$ cat src/rtl/imm_pkg.sv
`default_nettype none
// imm_pkg -- immediate classes, opcode constants and skid-buffer state encodings
// Rev 1.0
package imm_pkg;

  localparam int DEPTH = 2;

  typedef enum logic [2:0] {
    KIND_NONE   = 3'd0,
    KIND_SIGN   = 3'd1,
    KIND_ZERO   = 3'd2,
    KIND_UPPER  = 3'd3,
    KIND_BRANCH = 3'd4
  } imm_kind_e;

  localparam logic [5:0] OP_REGIMM = 6'h01;
  localparam logic [5:0] OP_BEQ    = 6'h04;
  localparam logic [5:0] OP_BNE    = 6'h05;
  localparam logic [5:0] OP_BLEZ   = 6'h06;
  localparam logic [5:0] OP_BGTZ   = 6'h07;
  localparam logic [5:0] OP_ADDI   = 6'h08;
  localparam logic [5:0] OP_ADDIU  = 6'h09;
  localparam logic [5:0] OP_SLTI   = 6'h0A;
  localparam logic [5:0] OP_SLTIU  = 6'h0B;
  localparam logic [5:0] OP_ANDI   = 6'h0C;
  localparam logic [5:0] OP_ORI    = 6'h0D;
  localparam logic [5:0] OP_XORI   = 6'h0E;
  localparam logic [5:0] OP_LUI    = 6'h0F;
  localparam logic [5:0] OP_LB     = 6'h20;
  localparam logic [5:0] OP_LH     = 6'h21;
  localparam logic [5:0] OP_LW     = 6'h23;
  localparam logic [5:0] OP_SB     = 6'h28;
  localparam logic [5:0] OP_SH     = 6'h29;
  localparam logic [5:0] OP_SW     = 6'h2B;

  typedef enum logic [1:0] {
    ST_EMPTY = 2'd0,
    ST_ONE   = 2'd1,
    ST_TWO   = 2'd2
  } state_e;

  typedef struct packed {
    logic [31:0] imm;
    imm_kind_e   kind;
  } entry_t;

endpackage
`default_nettype wire

$ cat src/rtl/imm_decode_ext.sv
`default_nettype none
// imm_decode_ext -- combinational opcode classification and immediate extension
// Rev 1.0
module imm_decode_ext
  import imm_pkg::*;
(
  input  logic [31:0] Instruction,
  output entry_t      entry_o
);

  logic [5:0]  opcode;
  logic [15:0] imm;

  assign opcode = Instruction[31:26];
  assign imm    = Instruction[15:0];

  always_comb begin
    entry_o = '{imm: 32'h0, kind: KIND_NONE};
    case (opcode)
      OP_ADDI, OP_ADDIU, OP_SLTI, OP_SLTIU,
      OP_LB, OP_LH, OP_LW, OP_SB, OP_SH, OP_SW: begin
        entry_o.kind = KIND_SIGN;
        entry_o.imm  = {{16{imm[15]}}, imm};
      end
      OP_ANDI, OP_ORI, OP_XORI: begin
        entry_o.kind = KIND_ZERO;
        entry_o.imm  = {16'h0, imm};
      end
      OP_LUI: begin
        entry_o.kind = KIND_UPPER;
        entry_o.imm  = {imm, 16'h0};
      end
      OP_REGIMM, OP_BEQ, OP_BNE, OP_BLEZ, OP_BGTZ: begin
        entry_o.kind = KIND_BRANCH;
        entry_o.imm  = {{14{imm[15]}}, imm, 2'b00};
      end
      default: ;
    endcase
  end

endmodule
`default_nettype wire

$ cat src/rtl/imm_ext_sched.sv
`default_nettype none
// imm_ext_sched -- ID-stage immediate extender feeding a two-entry FIFO skid buffer
// Rev 1.0
module imm_ext_sched
  import imm_pkg::*;
(
  input  logic        Clk,
  input  logic        Rst,
  input  logic        Flush,
  input  logic        In_valid,
  output logic        In_ready,
  input  logic [31:0] Instruction,
  output logic        Out_valid,
  input  logic        Out_ready,
  output logic [31:0] Imm_out,
  output logic [2:0]  Imm_kind
);

  state_e state_q, state_d;
  entry_t ent_q [DEPTH];
  entry_t ent_d [DEPTH];
  entry_t dec_entry;
  logic   push, pop;

  imm_decode_ext u_decode (
    .Instruction (Instruction),
    .entry_o     (dec_entry)
  );

  // Handshake outputs depend on registered state only.
  assign In_ready  = (state_q != ST_TWO);
  assign Out_valid = (state_q != ST_EMPTY);
  assign Imm_out   = ent_q[0].imm;
  assign Imm_kind  = ent_q[0].kind;

  assign push = In_valid && In_ready;
  assign pop  = Out_valid && Out_ready;

  always_comb begin
    state_d = state_q;
    ent_d   = ent_q;
    if (Flush) begin
      state_d = ST_EMPTY;
    end else begin
      case (state_q)
        ST_EMPTY: begin
          if (push) begin
            state_d  = ST_ONE;
            ent_d[0] = dec_entry;
          end
        end
        ST_ONE: begin
          if (push && pop) begin
            ent_d[0] = dec_entry;
          end else if (push) begin
            state_d  = ST_TWO;
            ent_d[1] = dec_entry;
          end else if (pop) begin
            state_d = ST_EMPTY;
          end
        end
        ST_TWO: begin
          if (pop) begin
            state_d  = ST_ONE;
            ent_d[0] = ent_q[1];
          end
        end
        default: state_d = ST_EMPTY;
      endcase
    end
  end

  always_ff @(posedge Clk) begin
    if (Rst) begin
      state_q <= ST_EMPTY;
      for (int i = 0; i < DEPTH; i++) begin
        ent_q[i] <= '0;
      end
    end else begin
      state_q <= state_d;
      for (int i = 0; i < DEPTH; i++) begin
        ent_q[i] <= ent_d[i];
      end
    end
  end

endmodule
`default_nettype wire

$ cat config.mk
export PLATFORM = asap7
export DESIGN_NAME = imm_ext_sched
export DESIGN_NICKNAME = d
export VERILOG_FILES = /design/src/rtl/imm_pkg.sv /design/src/rtl/imm_decode_ext.sv /design/src/rtl/imm_ext_sched.sv
export SDC_FILE = /design/constraint.sdc
export NUM_CORES = 1
export LEC_CHECK = 0
export BUFFER_PORTS_ARGS = -buffer_cell BUFx2_ASAP7_75t_R
export CAP_MARGIN = 30
export CORE_ASPECT_RATIO = 1.5
export CORE_MARGIN = 1.2
export CORE_UTILIZATION = 40
export CORNER = TC
export DETAILED_ROUTE_END_ITERATION = 7
export GPL_TIMING_DRIVEN = 0
export MAX_ROUTING_LAYER = M5
export PLACE_DENSITY = 0.65
export SYNTH_ARGS = -nofsm -noshare
export SYNTH_HDL_FRONTEND = slang
export SYNTH_HIERARCHICAL = 1
export SYNTH_MINIMUM_KEEP_SIZE = 0
export SYNTH_SLANG_ARGS = --single-unit
$ cat constraint.sdc
# times in ps, capacitances in fF
create_clock -name Clk -period 246 [get_ports Clk]
set_clock_uncertainty 10 [all_clocks]
set_input_delay 12.3 -clock Clk [delete_from_list [all_inputs] [get_ports Clk]]
set_output_delay 12.3 -clock Clk [all_outputs]
set_load 1 [all_outputs]
==> impl_metrics.toml, run 1 <==
[detailed_routing]
detail-route-antenna-nets = 0
drc = 0
avgViaCountPerCell = 6.470
drt_first_pass_iters = 4
routed_wl_um = 1505
drt_iter0_markers = 147
wl_m4_um = 88
wl_m2_um = 577
post_drt_wl_per_cell_um = 1.927
vias = 5053
route.m3.wl_um = 809

[logic_synthesis]
synth_nets = 579
synth_area_leader_cell = "DFFHQNx1"
synth_top_area_share_pct = 33.04
avgSynthCellArea_um2 = 0.1173
ys_warn_count = 33
synthFlopType = "DFFHQNx1"
synth-seq-cells = 72
netlist_area_um2 = 63.55
synth_area_leaders = "DFFHQNx1 33%, OA211x2 19%, BUFx2 6.9%"
synth.top_cells.by_count = "105 x OA211x2, 78 x INVx1, 72 x DFFHQNx1, 60 x BUFx2, 47 x AO21x1"
async_flop_share_pct = 0
yosysMostFrequentCell = "OA211x2"
yosysUniqueCellTypes = 29
seq_area_frac_synth_pct = 33.04
synthCells = 542

[outcome]
failed_checks = "negative setup slack"
status = "complete, but fails checks"

[placed_design]
place_area_um2 = 71.34
hpwl_um = 1108
port_buffers = 62
gp_congestion = 0.5847

[setup_path]
slowest_stage = "DFFHQNx1"
worstReg2RegStart = "state_q[1]$_SDFFE_PP0P_"
crit_start = "state_q[1]$_SDFFE_PP0P_"
cp.buffers_inverters = 3
reg2reg_depth = 7
cp.required_ps = 297
crit_arrival_ps = 313
crit_end = "Imm_out[26]$_SDFFE_PP0P_"
cp_max_fo = 10
start_kind = "register"
path_delay_family = "buffers and inverters"
cp_num_cells = 7
rrSetupSlack_ps = -16
cpPeakStageDelay_ps = 58
crit_type = "reg -> reg"
cp_common_cell = "BUFx6f"
path_cells = "BUFx3 > NAND2x2 > OR3x2 > BUFx6f > BUFx6f > OA211x2 > AO21x2"
rr_endpoint = "Imm_out[26]$_SDFFE_PP0P_"
end_kind = "register"

[grt]
grt_overflow = 0
grt_pass1_wl_um = 2385
grt_pass1_vias = 4755
grt_usage_pct = 10.39
grt_max_degree = 13

[cts]
htreeDepth = 3
cts.sinks = 72
cts_root_buf = "BUFx4"
clockBufferDepth = 2
numCtsBuffers = 9
cts_tree = "done"
clkTransAtPathRegs_ps = 24
clk_latency_ps = 64

[final_layout]
diodes = 0
multi_input_area_um2 = 32.97
syn2layout_area_growth_pct = 25.53
seq_area_um2 = 21.01
nNetsFinal = 701
fillers = 822
drive_gt1_share_pct = 58.00
final_design_area_no_fill_um2 = 79.78

[timing]
drv_slew = 0
fmax_mhz = 3818
layout_setup_ws_ps = -15.88
slew_headroom_pct = 74.20
fin_crit_ps = 261.9
worst_slew_pin_slew_ps = 82.56
timing.final.crit_share_pct = 106.5
rsz0062_at_grt = "yes"
finalHoldViolCount = 0
finalSetupViolCount = 68
fin_hold_ws_ps = 4.760

[die]
core_um2 = 154.3
ioPinCount = 74
die_x_um = 12.69
num_rows = 56
die_h_um = 17.84
dieArea_um2 = 226.4
start_util_pct = 41.18

[min_path]
hold_path.class = "in -> reg"

[pwr]
ir_drop_mv = 3.283
leakagePower_uw = 0.09053
power.density_nw_per_um2 = 9893

[run]
maxCapViolCount = 0
[per-layer routing]
layer  track usage (%)  part of all wire, %
M7                   -                    0
M6                   -                    0
M5               1.959                  1.9
M4               1.369                  5.8
M3               17.70                   54
M2               17.27                   38
[worst reg2reg max path: cells and delay by family (launching register included)]
kind,cells,stage delay (ps)
buf+inv,3,70
compound gates,2,63
simple gates,2,60
flops,1,58
[registers in the layout (all words and copies together) (netlist names)]
name      flops
ent_q        35
Imm_out      32
Imm_kind      3
state_q       2
[power by group]
| part | internal (uW) | switching, uW |
|---|---|---|
| clock network | 146 | 131 |
| logic | 78.5 | 69.4 |
| registers | 357 | 6.65 |
[per-stage QoR]
step / setup slack [ps] / util [%] / TNS (ps) / power (uW) / std cells
finish: -15.88 / 51.70 / -607.8 / 789.3 / 781
global route: -20.40 / 51.70 / -944.5 / 807.6 / 781
CTS: -8.701 / 50.60 / -452.9 / 783.4 / 770
detailed placement: -34.91 / 46.23 / -1362 / 505.0 / 716
global placement: -33.53 / 46.23 / -1247 / 504.1 / 716
floorplan: 0.3891 / - / 0 / 472.8 / 542
[how the worst min path moves through the flow]
| stage | start | endpoint | slack (ps) | cells after the start |
|---|---|---|---|---|
| 3_5_place_dp | Out_ready | state_q[1]$_SDFFE_PP0P_ | 38 | 3 |
| 4_1_cts | Flush | state_q[0]$_SDFFE_PP0P_ | 0.7 | 5 |
| 3_3_place_gp | Flush | state_q[0]$_SDFFE_PP0P_ | 37 | 3 |
| 2_1_floorplan | Out_ready | state_q[1]$_SDFFE_PP0P_ | 13 | 2 |
| 6_report | Flush | state_q[0]$_SDFFE_PP0P_ | 5 | 5 |
| 5_1_grt | Flush | state_q[0]$_SDFFE_PP0P_ | 3 | 5 |
[kinds of logic after synthesis]
kind of cell / Yosys count / share of synthesized area [%]
compound gates: 214 / 36.91
buf+inv: 161 / 16.24
flops: 72 / 33.04
simple gates: 95 / 13.81
[cell type report]
type                            instances  area share [%]
Inverter                               80           4.496
Clock inverter                          2          0.2376
Multi-Input combinational cell        310           41.32
Timing Repair Buffer                  112           11.29
Sequential cell                        72           26.33
Clock buffer                           14           2.339
Tap cell                              112           4.094
Buffer                                 79           9.887
[placed cells by master (no fill, tap or decap), types with 2 or more instances in the layout]
cell type	instances
AND2x2	2
AND3x1	3
AND3x4	2
AO21x1	47
AO21x2	40
AO22x1	5
AO22x2	9
BUFx12f	9
BUFx2	143
BUFx3	26
BUFx4	10
BUFx4f	5
BUFx6f	10
DFFHQNx1	71
INVx1	78
INVx6	2
NAND2x1	28
NAND2x2	12
NOR2x1	37
OA211x2	105
OA21x2	2
OAI21x1	3
OR3x1	6
[what timing repair did]
action	in CTS	in global routing
pin swaps	11	6
setup endpoints to repair	68	69
gates resized for setup	32	17
hold buffers	28	0
gates cloned	3	2
hold endpoints to repair	31	0
setup buffers	8	11
No activity file was read; power rests on OpenSTA's default activity.
==> run 2: changes to the inputs <==
==> constraint.sdc (replaced) <==
# times in ps, capacitances in fF
create_clock -name Clk -period 246 [get_ports Clk]
set_clock_uncertainty 10 [all_clocks]
set_input_delay 73.8 -clock Clk [delete_from_list [all_inputs] [get_ports Clk]]
set_output_delay 73.8 -clock Clk [all_outputs]
set_load 1 [all_outputs]
==> run 2 against run 1 <==
  * The run still ends with negative setup slack unresolved
  * Power fell by 4.7%
  * Global-route usage is 0.099 points lower
  * Routed wire length decreased by 3.3%
  * First-iteration DRC count grew 2.7%
  * Final cell count decreased by 5.6%
  * Sequential share of layout area increased by 1.5 points
  * Design area decreased by 5.3%
  * Fmax shrank 6.7%
  * Via count down 3.2%
  * Register-to-register slack got worse by 16 ps
  * Critical endpoint is now In_ready
  * Largest cell class unchanged
==> impl_metrics.toml, run 2 (synthesis results as in run 1) <==
[pwr]
leakagePower_uw = 0.08557
ir_drop_mv = 2.634
power.density_nw_per_um2 = 9961

[detailed_routing]
avgViaCountPerCell = 6.636
drt_first_pass_iters = 4
drc = 0
post_drt_wl_per_cell_um = 1.976
routed_wl_um = 1456
detail-route-antenna-nets = 0
drt_iter0_markers = 151
vias = 4891

[setup_path]
end_kind = "primary output"
rr_endpoint = "Imm_out[20]$_SDFFE_PP0P_"
worstReg2RegStart = "state_q[1]$_SDFFE_PP0P_"
reg2reg_depth = 7
rrSetupSlack_ps = -32
start_kind = "register"
crit_arrival_ps = 197
crit_type = "reg -> out"
cp_max_fo = 2
cp.required_ps = 162

[run]
maxCapViolCount = 0

[cts]
hold_buffers = 0
cts_root_buf = "BUFx4"
numCtsBuffers = 9
cts.sinks = 72
clk_latency_ps = 63
htreeDepth = 3
cts_tree = "done"
clockBufferDepth = 2
clkTransAtPathRegs_ps = 23

[placed_design]
gp_congestion = 0.6130
port_buffers = 62
preCtsSetupSlack_ps = -98.58
place_area_um2 = 71.54
hpwl_um = 1117
dpl.cell_count = 716

[final_layout]
largest-register = "ent_q"
diodes = 0
layout_commonest_cell = "OA211x2"
fin_util_pct = 48.94
nNetsFinal = 658
syn2layout_area_growth_pct = 18.84
drive_gt1_share_pct = 53.92
largest_reg_flops = 35
final_cell_mix = "105 x OA211x2, 86 x BUFx3, 78 x INVx1"
final_design_area_no_fill_um2 = 75.52
final-instance-count-excl-fill = 737

[min_path]
holdPathEnd = "state_q[0]$_SDFFE_PP0P_"
min_from = "Flush"
hold_path.class = "in -> reg"
holdPathStages = 3

[grt]
grt_usage_pct = 10.29
grt_pass1_wl_um = 2338
grt_overflow = 0
grt_pass1_vias = 4682
grt_max_degree = 12

[timing]
finalSetupViolCount = 73
rsz0062_at_grt = "yes"
layout_setup_ws_ps = -34.82
worst_slew_pin_slew_ps = 76.87
fin_crit_ps = 280.8
fmax_mhz = 3561
slew_headroom_pct = 75.98
finalHoldViolCount = 0
drv_slew = 0
timing.final.crit_share_pct = 114.2

[outcome]
failed_checks = "negative setup slack"
status = "complete, but fails checks"

[die]
num_rows = 56
die_h_um = 17.84
dieArea_um2 = 226.4
ioPinCount = 74
start_util_pct = 41.18
die_x_um = 12.69
core_um2 = 154.3
-- run 2: cell types whose count changed in the layout (fill, tap and decap cells not counted), sizes merged --
cell  change
BUF      -42
INV       -1
OR3       -1
-- run 2: final cells by class --
class                           instances  area (um^2)
Inverter                               80        3.645
Multi-Input combinational cell        309        32.47
Buffer                                 46        4.651
Clock inverter                          1      0.07290
Timing Repair Buffer                  103        8.675
Sequential cell                        72        21.02
Tap cell                              112        3.266
Fill cell                             861        78.79
Clock buffer                           14        1.720
-- run 2: report_power, final --
group	internal, uW	switching, uW	total, uW	leakage [uW]
Sequential	358	5.44	363	0.0159
Clock	129	122	251	0.00228
Combinational	70.8	67.1	138	0.0674
-- run 2: worst max-delay path by stage --
stage | startpoint | to | depth (start not counted)
6_report | state_q[1]$_SDFFE_PP0P_ | In_ready | 4
5_1_grt | state_q[1]$_SDFFE_PP0P_ | In_ready | 4
2_1_floorplan | Instruction[26] | Imm_out[25]$_SDFFE_PP0P_ | 8
3_3_place_gp | Instruction[26] | Imm_out[25]$_SDFFE_PP0P_ | 9
4_1_cts | state_q[1]$_SDFFE_PP0P_ | In_ready | 4
3_5_place_dp | Instruction[26] | Imm_out[25]$_SDFFE_PP0P_ | 9
-- run 2: routing by layer --
| layer | wire length [um] | track usage, % |
|---|---|---|
| M2 | 556 | 16.51 |
| M3 | 770 | 17.52 |
| M4 | 94 | 1.888 |
| M5 | 35 | 2.082 |
| M6 | 0 | - |
| M7 | 0 | - |
-- run 2: metrics by stage --
stage	hold slack [ps]	setup TNS, ps	power, uW
6_report	26.40	-2021	752.3
5_1_grt	24.96	-2491	772.4
4_1_cts	24.10	-2026	754.3
3_5_place_dp	72.11	-4293	505.9
3_3_place_gp	72.37	-4161	504.8
2_1_floorplan	70.77	-1140	473.6
-- run 2: critical path, cell delays in order, from the launching register on --
cell      delay (ps)
DFFHQNx2          71
INVx4             14
NAND2x2           11
BUFx6f            20
BUFx6f            16
-- run 2: repair_timing --
action | 4_1_cts | 5_1_grt
setup endpoints to repair | 108 | 75
gates cloned | 1 | 0
resized for setup | 55 | 2
pin swaps | 2 | 0
setup buffers | 40 | 0
==> run 3: changes to the inputs <==
- SETUP_SLACK_MARGIN: not set -> 40.0
==> run 3 against run 2 <==
  * The flow still finishes with violations (negative setup slack)
  * Die area is the same
  * Flip-flop and latch count is the same
  * Count of clock-buffer cells in the layout decreased by 1
  * Non-clock buffer count up 68
  * Sequential power is essentially flat
  * Via count rose by 4.7%
  * Critical endpoint unchanged
  * Largest power group unchanged
==> impl_metrics.toml, run 3 (synthesis results as in run 1) <==
[setup_path]
end_kind = "primary output"
cp_max_fo = 4
start_kind = "register"
path_cells = "NAND2x2 > BUFx6f > BUFx6f"
slowest_stage = "DFFHQNx2"
cpPeakStageDelay_ps = 78
crit_type = "reg -> out"
crit_arrival_ps = 199
cp_common_cell = "BUFx6f"
cp.required_ps = 162

[pwr]
leakagePower_uw = 0.1117
power.density_nw_per_um2 = 9551
ir_drop_mv = 4.633

[detailed_routing]
routed_wl_um = 1536
drt_iter0_markers = 92
drc = 0
vias = 5120
drt_first_pass_iters = 4
post_drt_wl_per_cell_um = 1.903
detail-route-antenna-nets = 0
avgViaCountPerCell = 6.344

[timing]
worst_slew_pin_slew_ps = 57.37
fin_hold_ws_ps = 32.83
fmax_mhz = 3535
rsz0062_at_grt = "yes"
slew_headroom_pct = 82.07
fin_crit_ps = 282.9
drv_slew = 0
fin_tns_setup_ps = -1898
timing.final.crit_share_pct = 115.0
layout_setup_ws_ps = -36.88
finalSetupViolCount = 108
finalHoldViolCount = 0

[die]
core_um2 = 154.3
num_rows = 56
dieArea_um2 = 226.4
ioPinCount = 74
die_h_um = 17.84
die_x_um = 12.69
start_util_pct = 41.18

[min_path]
hold_path.class = "in -> reg"

[grt]
grt_pass1_vias = 4889
grt_max_degree = 14
grt_pass1_wl_um = 2457
grt_usage_pct = 10.84
grt_overflow = 0

[cts]
clk_latency_ps = 63
numCtsBuffers = 9
clockBufferDepth = 2
cts_root_buf = "BUFx4"
cts_tree = "done"
htreeDepth = 3
clkTransAtPathRegs_ps = 24
cts.sinks = 72

[outcome]
status = "complete, but fails checks"
failed_checks = "negative setup slack"

[final_layout]
largest_reg_flops = 35
final_cell_mix = "105 x OA211x2, 104 x BUFx3, 75 x INVx1"
drive_gt1_share_pct = 61.29
largest-register = "ent_q"
syn2layout_area_growth_pct = 37.12
diodes = 0
layout_commonest_cell = "OA211x2"
nNetsFinal = 727
fin_util_pct = 56.47

[placed_design]
preCtsSetupSlack_ps = -98.05
hpwl_um = 1118
gp_congestion = 0.6289
port_buffers = 62

[run]
maxCapViolCount = 0
-- run 3: final timing paths --
kind         slack, ps  cells past startpoint               startpoint                  endpoint
max                -37                      3  state_q[0]$_SDFFE_PP0P_                  In_ready
min                 33                      3                Out_ready   state_q[1]$_SDFFE_PP0P_
max reg2reg        -30                      7  state_q[1]$_SDFFE_PP0P_  Imm_out[19]$_SDFFE_PP0P_
min reg2reg         72                      2   ent_q[15]$_SDFFE_PP0P_    ent_q[15]$_SDFFE_PP0P_
-- run 3: cell type report --
type / count / area, um^2
Fill cell: 859 / 67.17
Inverter: 80 / 3.674
Tap cell: 112 / 3.266
Clock inverter: 3 / 0.4957
Timing Repair Buffer: 136 / 14.64
Multi-Input combinational cell: 310 / 33.61
Clock buffer: 13 / 1.968
Buffer: 81 / 8.486
Sequential cell: 72 / 21.01
-- run 3: critical path: cells and delay by family, from the launching register on --
kind | cells | cell delay [ps]
DFF | 1 | 78
buffers and inverters | 2 | 35
and+or+nand+nor | 1 | 21
-- run 3: per-stage QoR --
step,total power (uW),instance area (um^2),std cells
floorplan,476.8,65.35,542
global placement,508.0,73.13,716
detailed placement,509.2,73.13,716
CTS,832.2,86.24,798
global route,852.2,87.14,807
finish,832.3,87.14,807
-- run 3: repair_timing --
action                                  in CTS  in global routing
endpoints found under the setup margin     109                109
pin swaps                                    9                  1
hold buffers                                 0                  0
setup buffers                               55                  9
cloned                                      11                  0
resized for setup                          156                  2
-- run 3: per-layer routing --
layer  global-route usage, %  vias to the layer above  part of all wire [%]  wire, um
M7                         -                        -                     0         0
M3                     18.60                      216                    54       835
M1                         -                     2119                     -         -
M2                     17.31                     2746                    38       577
M4                     1.663                       39                   5.3        81
M5                     2.453                        0                   2.7        42
M6                         -                        0                     0         0
-- run 3: report_power, final --
group	leakage, uW	internal [uW]	switching, uW	total, uW
Combinational	0.0928	96.4	75.0	171
Sequential	0.0159	357	5.87	363
Clock	0.00306	164	134	298
Total	0.112	618	214	832
